File: config.mk
export PLATFORM = asap7
export DESIGN_NAME = mul_pipe
export DESIGN_NICKNAME = d
export VERILOG_FILES = /design/src/rtl/mul_pipe.sv
export SDC_FILE = /design/constraint.sdc
export NUM_CORES = 2
export LEC_CHECK = 0
export BUFFER_PORTS_ARGS = -buffer_cell BUFx2_ASAP7_75t_R
export CAP_MARGIN = 5
export CORE_MARGIN = 1
export CORE_UTILIZATION = 40
export CORNER = BC
export DETAILED_ROUTE_END_ITERATION = 10
export PLACE_DENSITY_LB_ADDON = 0.05
export SLEW_MARGIN = 20
export SYNTH_ARGS = -nofsm -noshare
export SYNTH_HDL_FRONTEND = slang
export SYNTH_SLANG_ARGS = --single-unit
File: constraint.sdc
# times in ps, capacitances in fF
create_clock -name clk -period 1807 [get_ports clk]
set_input_delay 542.1 -clock clk [delete_from_list [all_inputs] [get_ports clk]]
set_output_delay 542.1 -clock clk [all_outputs]
set_load 0.5 [all_outputs]
File: src/rtl/mul_pipe.sv
// mul_pipe: pipelined XLEN x XLEN multiplier for the M-extension execute path.
// Handles MUL/MULH/MULHSU/MULHU with a valid/ready handshake, a tag sideband
// and a flush. Stage 0 captures the operands. The next stage holds the two
// partial products (b split into low and high halves) as a carry-save pair.
// The output stage does the final carry-propagate add and the half select.
// With STAGES=1 the whole product is formed combinationally and registered once.
module mul_pipe #(
  parameter int XLEN   = 32,
  parameter int STAGES = 3,
  parameter int TAG_W  = 5
) (
  input  logic             clk,
  input  logic             rst,
  input  logic             flush,
  input  logic             in_valid,
  output logic             in_ready,
  input  logic [1:0]       in_op,
  input  logic [XLEN-1:0]  in_a,
  input  logic [XLEN-1:0]  in_b,
  input  logic [TAG_W-1:0] in_tag,
  output logic             out_valid,
  input  logic             out_ready,
  output logic [XLEN-1:0]  out_result,
  output logic [TAG_W-1:0] out_tag,
  output logic             busy
);

  localparam int PW = 2 * XLEN;
  localparam int H  = XLEN / 2;

  // Product term a * b_lo, where b_lo = b[H-1:0] is always unsigned.
  // The arithmetic is done modulo 2^PW, so extending both terms to PW bits
  // is enough to make signed and unsigned cases come out exact.
  function automatic logic [PW-1:0] pp_low(input logic [XLEN-1:0] a,
                                           input logic [H-1:0] b_lo,
                                           input logic [1:0] op);
    logic [PW-1:0] a_w;
    a_w = {{XLEN{(op != 2'b11) & a[XLEN-1]}}, a};
    return a_w * {{(PW-H){1'b0}}, b_lo};
  endfunction

  // Product term a * b_hi * 2^H, where b_hi is the upper part of the
  // (possibly sign-extended) multiplier.
  function automatic logic [PW-1:0] pp_high(input logic [XLEN-1:0] a,
                                            input logic [XLEN-1:0] b,
                                            input logic [1:0] op);
    logic [PW-1:0] a_w;
    logic [PW-1:0] hi_w;
    a_w  = {{XLEN{(op != 2'b11) & a[XLEN-1]}}, a};
    hi_w = {{(PW-XLEN+H){~op[1] & b[XLEN-1]}}, b[XLEN-1:H]};
    return (a_w * hi_w) << H;
  endfunction

  // MUL returns the low half; every other op returns the high half.
  function automatic logic [XLEN-1:0] pick(input logic [PW-1:0] p,
                                           input logic [1:0] op);
    if (op == 2'b00) begin
      return p[XLEN-1:0];
    end else begin
      return p[PW-1:XLEN];
    end
  endfunction

  logic [STAGES-1:0] v_r;
  logic              adv_s;
  logic              acc_s;

  logic [PW-1:0]     fin_pl_s;
  logic [PW-1:0]     fin_ph_s;
  logic [1:0]        fin_op_s;
  logic [TAG_W-1:0]  fin_tag_s;
  logic              fin_v_s;

  assign adv_s     = !v_r[STAGES-1] || out_ready;
  assign in_ready  = adv_s && !flush;
  assign acc_s     = in_valid && in_ready;
  assign out_valid = v_r[STAGES-1];
  assign busy      = |v_r;

  // Stage valid bits: advance together; reset and flush kill everything.
  always_ff @(posedge clk) begin
    if (rst || flush) begin
      v_r <= '0;
    end else if (adv_s) begin
      v_r[0] <= acc_s;
      for (int i = 1; i < STAGES; i++) begin
        v_r[i] <= v_r[i-1];
      end
    end
  end

  if (STAGES == 1) begin : g_comb
    assign fin_pl_s  = pp_low(in_a, in_b[H-1:0], in_op);
    assign fin_ph_s  = pp_high(in_a, in_b, in_op);
    assign fin_op_s  = in_op;
    assign fin_tag_s = in_tag;
    assign fin_v_s   = acc_s;
  end else begin : g_pipe
    logic [XLEN-1:0]  a_r;
    logic [XLEN-1:0]  b_r;
    logic [1:0]       op0_r;
    logic [TAG_W-1:0] tag0_r;
    logic [PW-1:0]    pl_s;
    logic [PW-1:0]    ph_s;

    // Operand capture: only a real transfer loads new operands.
    always_ff @(posedge clk) begin
      if (acc_s) begin
        a_r    <= in_a;
        b_r    <= in_b;
        op0_r  <= in_op;
        tag0_r <= in_tag;
      end
    end

    assign pl_s = pp_low(a_r, b_r[H-1:0], op0_r);
    assign ph_s = pp_high(a_r, b_r, op0_r);

    if (STAGES == 2) begin : g_two
      assign fin_pl_s  = pl_s;
      assign fin_ph_s  = ph_s;
      assign fin_op_s  = op0_r;
      assign fin_tag_s = tag0_r;
      assign fin_v_s   = v_r[0];
    end else begin : g_deep
      localparam int M = STAGES - 2;
      logic [PW-1:0]    pl_r  [M];
      logic [PW-1:0]    ph_r  [M];
      logic [1:0]       opm_r [M];
      logic [TAG_W-1:0] tagm_r[M];

      // Carry-save pair shifts down the pipe whenever the pipe advances.
      always_ff @(posedge clk) begin
        if (adv_s) begin
          pl_r[0]   <= pl_s;
          ph_r[0]   <= ph_s;
          opm_r[0]  <= op0_r;
          tagm_r[0] <= tag0_r;
          for (int j = 1; j < M; j++) begin
            pl_r[j]   <= pl_r[j-1];
            ph_r[j]   <= ph_r[j-1];
            opm_r[j]  <= opm_r[j-1];
            tagm_r[j] <= tagm_r[j-1];
          end
        end
      end

      assign fin_pl_s  = pl_r[M-1];
      assign fin_ph_s  = ph_r[M-1];
      assign fin_op_s  = opm_r[M-1];
      assign fin_tag_s = tagm_r[M-1];
      assign fin_v_s   = v_r[STAGES-2];
    end
  end

  // Output stage: final add and half select; loads only when a valid op
  // moves in, so the result stays stable under backpressure.
  always_ff @(posedge clk) begin
    if (rst) begin
      out_result <= '0;
      out_tag    <= '0;
    end else if (adv_s && fin_v_s && !flush) begin
      out_result <= pick(fin_pl_s + fin_ph_s, fin_op_s);
      out_tag    <= fin_tag_s;
    end
  end

endmodule

### Yosys cells after proc, flatten, opt, wreduce, memory -nomap -nowiden

Memory sizes are Yosys's and may differ from the RTL's. A register that Yosys moved wholly into a read port is not among the register bits.
Cells that the tools add are included.

* reductions and logical operators: 10
* multiply operators: 2
* shift operators: 0
* eq/ne operators: 1
* bitwise gates (word level): 3
* div/mod/pow operators: 0
* multiplexer cells: 3
* $lt $le $gt $ge: 0
* add/subtract/negate cells: 1

Operator list (count)
* 64-bit adder: 1
* 33-bit by 17-bit multiplier with 50-bit output: 1
* 33-bit by 17-bit multiplier with 48-bit output: 1
* 32-bit 2-to-1 mux: 1
* 1-bit logical AND: 4
* 3-bit OR reduction: 1
* 1-bit bitwise AND: 2
* 1-bit zero test: 2
* 2-bit zero test: 1
* 1-bit logical OR: 2
* 1-bit 2-to-1 mux: 2
* 2-bit inequality test, second input constant: 1
* 1-bit NOT: 1

* flip-flop bits (word level): 106
* bits in read-only memories: 0
* memories kept: 4
* RAM bits: 119
* bits in latches: 0
* input bits: 76

Memories
* g_pipe.g_deep.pl_r: depth 1, bits a word 64, read ports 1, clocked after memory_dff 0, write ports 1, RTL line 127 `logic [PW-1:0] pl_r [M];`
* g_pipe.g_deep.ph_r: depth 1, bits a word 48, read ports 1, clocked after memory_dff 0, write ports 1, RTL line 128 `logic [PW-1:0] ph_r [M];`
* g_pipe.g_deep.tagm_r: depth 1, bits a word 5, read ports 1, clocked after memory_dff 1, write ports 1, RTL line 130 `logic [TAG_W-1:0] tagm_r[M];`
* g_pipe.g_deep.opm_r: depth 1, bits a word 2, read ports 1, clocked after memory_dff 0, write ports 1, RTL line 129 `logic [1:0] opm_r [M];`

### Longest topological paths before layout

* depth in word-level cells: 4
* gate-level depth with buffers: 30
* gate-level depth less buffers: 26

### Least setup slack after synthesis

OpenSTA, ideal clock, no wires.

* path kind: input to output
* start: in out_ready
* end: out in_ready
* buffers on the path: 0
* setup slack: 696.2 ps
* data arrival time: 568.7 ps
* stages on the path: 2
* cells stage by stage: NOR2x1 > NOR2x1

* word-level cells in the longest chain between the ends: 2

Ends and longest elaborated chain
* from (decl): RTL line 22 `input logic out_ready,`
* 1-bit logical OR: RTL line 74 `assign adv_s = !v_r[STAGES-1] || out_ready;`
* 1-bit logical AND: RTL line 75 `assign in_ready = adv_s && !flush;`
* to (decl): RTL line 16 `output logic in_ready,`

No other way between the ends.

### Worst setup path after layout

Same ends and word-level chain as after synthesis.

==> qor.yml <==
worst_slew_pin_slew_ps: 324
crit_arrival_ps: 654
yosysSeqAreaShare_pct: 9.04
final_cell_mix: "INVx1, NOR2x1, FAx1, XNOR2x2, OR2x2"
m3_length_um: 8240
vias: 47000
drc: 0
netlist_area_sq_um: 697
worst_r2r_endpoint: "g_pipe.g_deep.pl_r[0][45]"
avgSynthCellArea_sq_um: 0.107
async_reset_ff_share_pct: 0
min_path_cells: 1
placed_area_sq_um: 697
max_stage_delay_ps: 40
cts_resized: 0
routabilityCongestion: 0.591
syn_inst: 6503
r2r_slack_ps: 960
period_minus_slack_ps: 1196
skew_ps: 11.0
status: "complete, but fails checks"
cts_tree: "done"
synth.area.top_cells: "FAx1, NOR2x1, INVx1"
dp_cells: 6717
setup_viol: 0
cts_sinks: 216
grt_max_degree: 90
syn_nets: 7516
timing.max_cap.violations: 0
cp-startpoint: "out_ready"
viasPerCell: 6.97
worstHoldStart: "g_pipe.g_deep.pl_r[0][0]"
clock_latency_ps: 74
rsz0062_at_grt: "false"
coreArea_sq_um: 1730
postRouteAntennaNets: 0
finalCritPeriodShare_pct: 66.2
die_w_um: 43.7
crit_path_top_delay_cell: "NOR2x2"
numCtsBuffers: 16
failed_checks: "max-slew violations"
final_common_cell: "INVx1"
worst_slack_ps: 611
dp_slack_ps: 578
max_freq_mhz: 836
wl_m4_um: 1230
worstPathRequired_ps: 1265
synth_seq_cells: 216
final_cells: 6745
rows: 154
crit_type: "input pin to output pin"
synth_top_area_share_pct: 27.4
io_buffers: 115
fin_area_sq_um: 704
worst_setup_path_end_kind: "output pin"
grt.total_usage_pct: 11.0
wl_per_cell_um: 2.57
wirelength_um: 17300
synth_top_area_cell: "FAx1"
hold_viol_final: 0
dr.first_iter.drc_count: 977
cts-root-buf: "BUFx8"
die_area_sq_um: 1910
cts_setup_buffers: 0
drv_slew: 13
relSlewSlack_pct: -1.37
worstReg2RegStart: "g_pipe.a_r[2]"
routed.top_layer: "M5"
tns_ps: 0
ys.flop_type: "DFFHQNx1"
dr.pass1.iters: 4
grt_overflow: 0
dp.final_hpwl_um: 13400
pin_count: 116
htreeDepth: 1
cp_max_fo: 60
insertedDiodeCount: 0
grt_pass1_vias: 44600
final_nets: 7364
clock_path_buffers: 3
crit_chain: "BUFx2, NOR2x2, NOR2x1, BUFx2"
areaGrowthSynthToFinish_pct: 1.06
reg2reg_depth: 20
wl_m2_um: 7730
synth_warnings: 1
crit_top_cell: "BUFx2"
startpoint_type: "input pin"
ys_types: 49
start_util_pct: 40.2
crit_end: "in_ready"
drive_gt1_share_pct: 24.7
die_h_um: 43.7
ctsHoldBuffers: 0
hp-class: "register to register"
grt_pass1_wl_um: 26400
clk_pin_slew_ps: 13
-- cell families (layout without fill, tap and decap cells) --
| family | count (synthesis) | in the layout | share of synthesized area [%] |
|---|---|---|---|
| DFF | 216 | 216 | 9.04 |
| and+or+nand+nor | 1884 | 1884 | 23.8 |
| xor gates and xnor gates | 532 | 532 | 12.3 |
| buffers and inverters | 2185 | 2041 | 15.3 |
| AOI/OAI and AO/OA | 550 | 550 | 8.41 |
| adders and majority gates | 1136 | 1136 | 31.2 |
-- area by class of cell --
| cell class | instances | area [sq um] |
|---|---|---|
| Fill cell | 9695 | 1030 |
| Multi-Input combinational cell | 4102 | 528 |
| Inverter | 1823 | 79.8 |
| Sequential cell | 216 | 63.0 |
| Timing Repair Buffer | 192 | 16.1 |
| Tap cell | 386 | 11.3 |
| Clock buffer | 20 | 5.48 |
| Clock inverter | 6 | 1.06 |
-- worst min path at each step --
| stage | endpoint | slack (ps) |
|---|---|---|
| floorplan | g_pipe.g_deep.pl_r[0][0] | 34 |
| global placement | g_pipe.g_deep.pl_r[0][0] | 35 |
| detailed placement | g_pipe.g_deep.pl_r[0][0] | 35 |
| CTS | g_pipe.g_deep.pl_r[0][0] | 35 |
| global route | g_pipe.g_deep.pl_r[0][0] | 37 |
| finish | g_pipe.g_deep.pl_r[0][0] | 35 |
-- registers in the layout, indices dropped and copies added (netlist names) --
signal,flops
g_pipe.op0_r,2
g_pipe.g_deep.pl_r,50
g_pipe.g_deep.opm_r,2
g_pipe.g_deep.tagm_r,5
g_pipe.g_deep.ph_r,48
out_result,32
out_tag,5
g_pipe.a_r,32
v_r,3
g_pipe.tag0_r,5
g_pipe.b_r,32
-- critical path: cells and delay by family --
family        cells  cell delay (ps)
buf+inv           2               37
simple gates      2               73
-- routing by layer --
layer	GRT usage [%]	vias to the layer above
M7	0	-
M6	0	0
M5	0.589	0
M4	1.70	113
M3	21.9	1991
M2	29.6	28600
M1	-	16300
-- stage by stage --
step	utilization, %	hold slack (ps)
after floorplan	-	33.8
after global placement	40.2	34.9
after detailed placement	40.2	35.0
after CTS	40.6	35.3
after global routing	40.6	36.6
final	40.6	35.2
-- cells in the mapped netlist (142+ instances only) --
cell / n
XNOR2x2: 317
OR2x2: 265
MAJx2: 199
XOR2x2: 203
OA21x2: 142
BUFx2: 353
AO21x1: 222
NOR2x1: 1080
NAND2x1: 170
FAx1: 937
INVx1: 1822
DFFHQNx1: 216
Power is left out: the tool's default activity adds up to more than one toggle a clock period on the data nets, which glitch-free logic cannot reach.
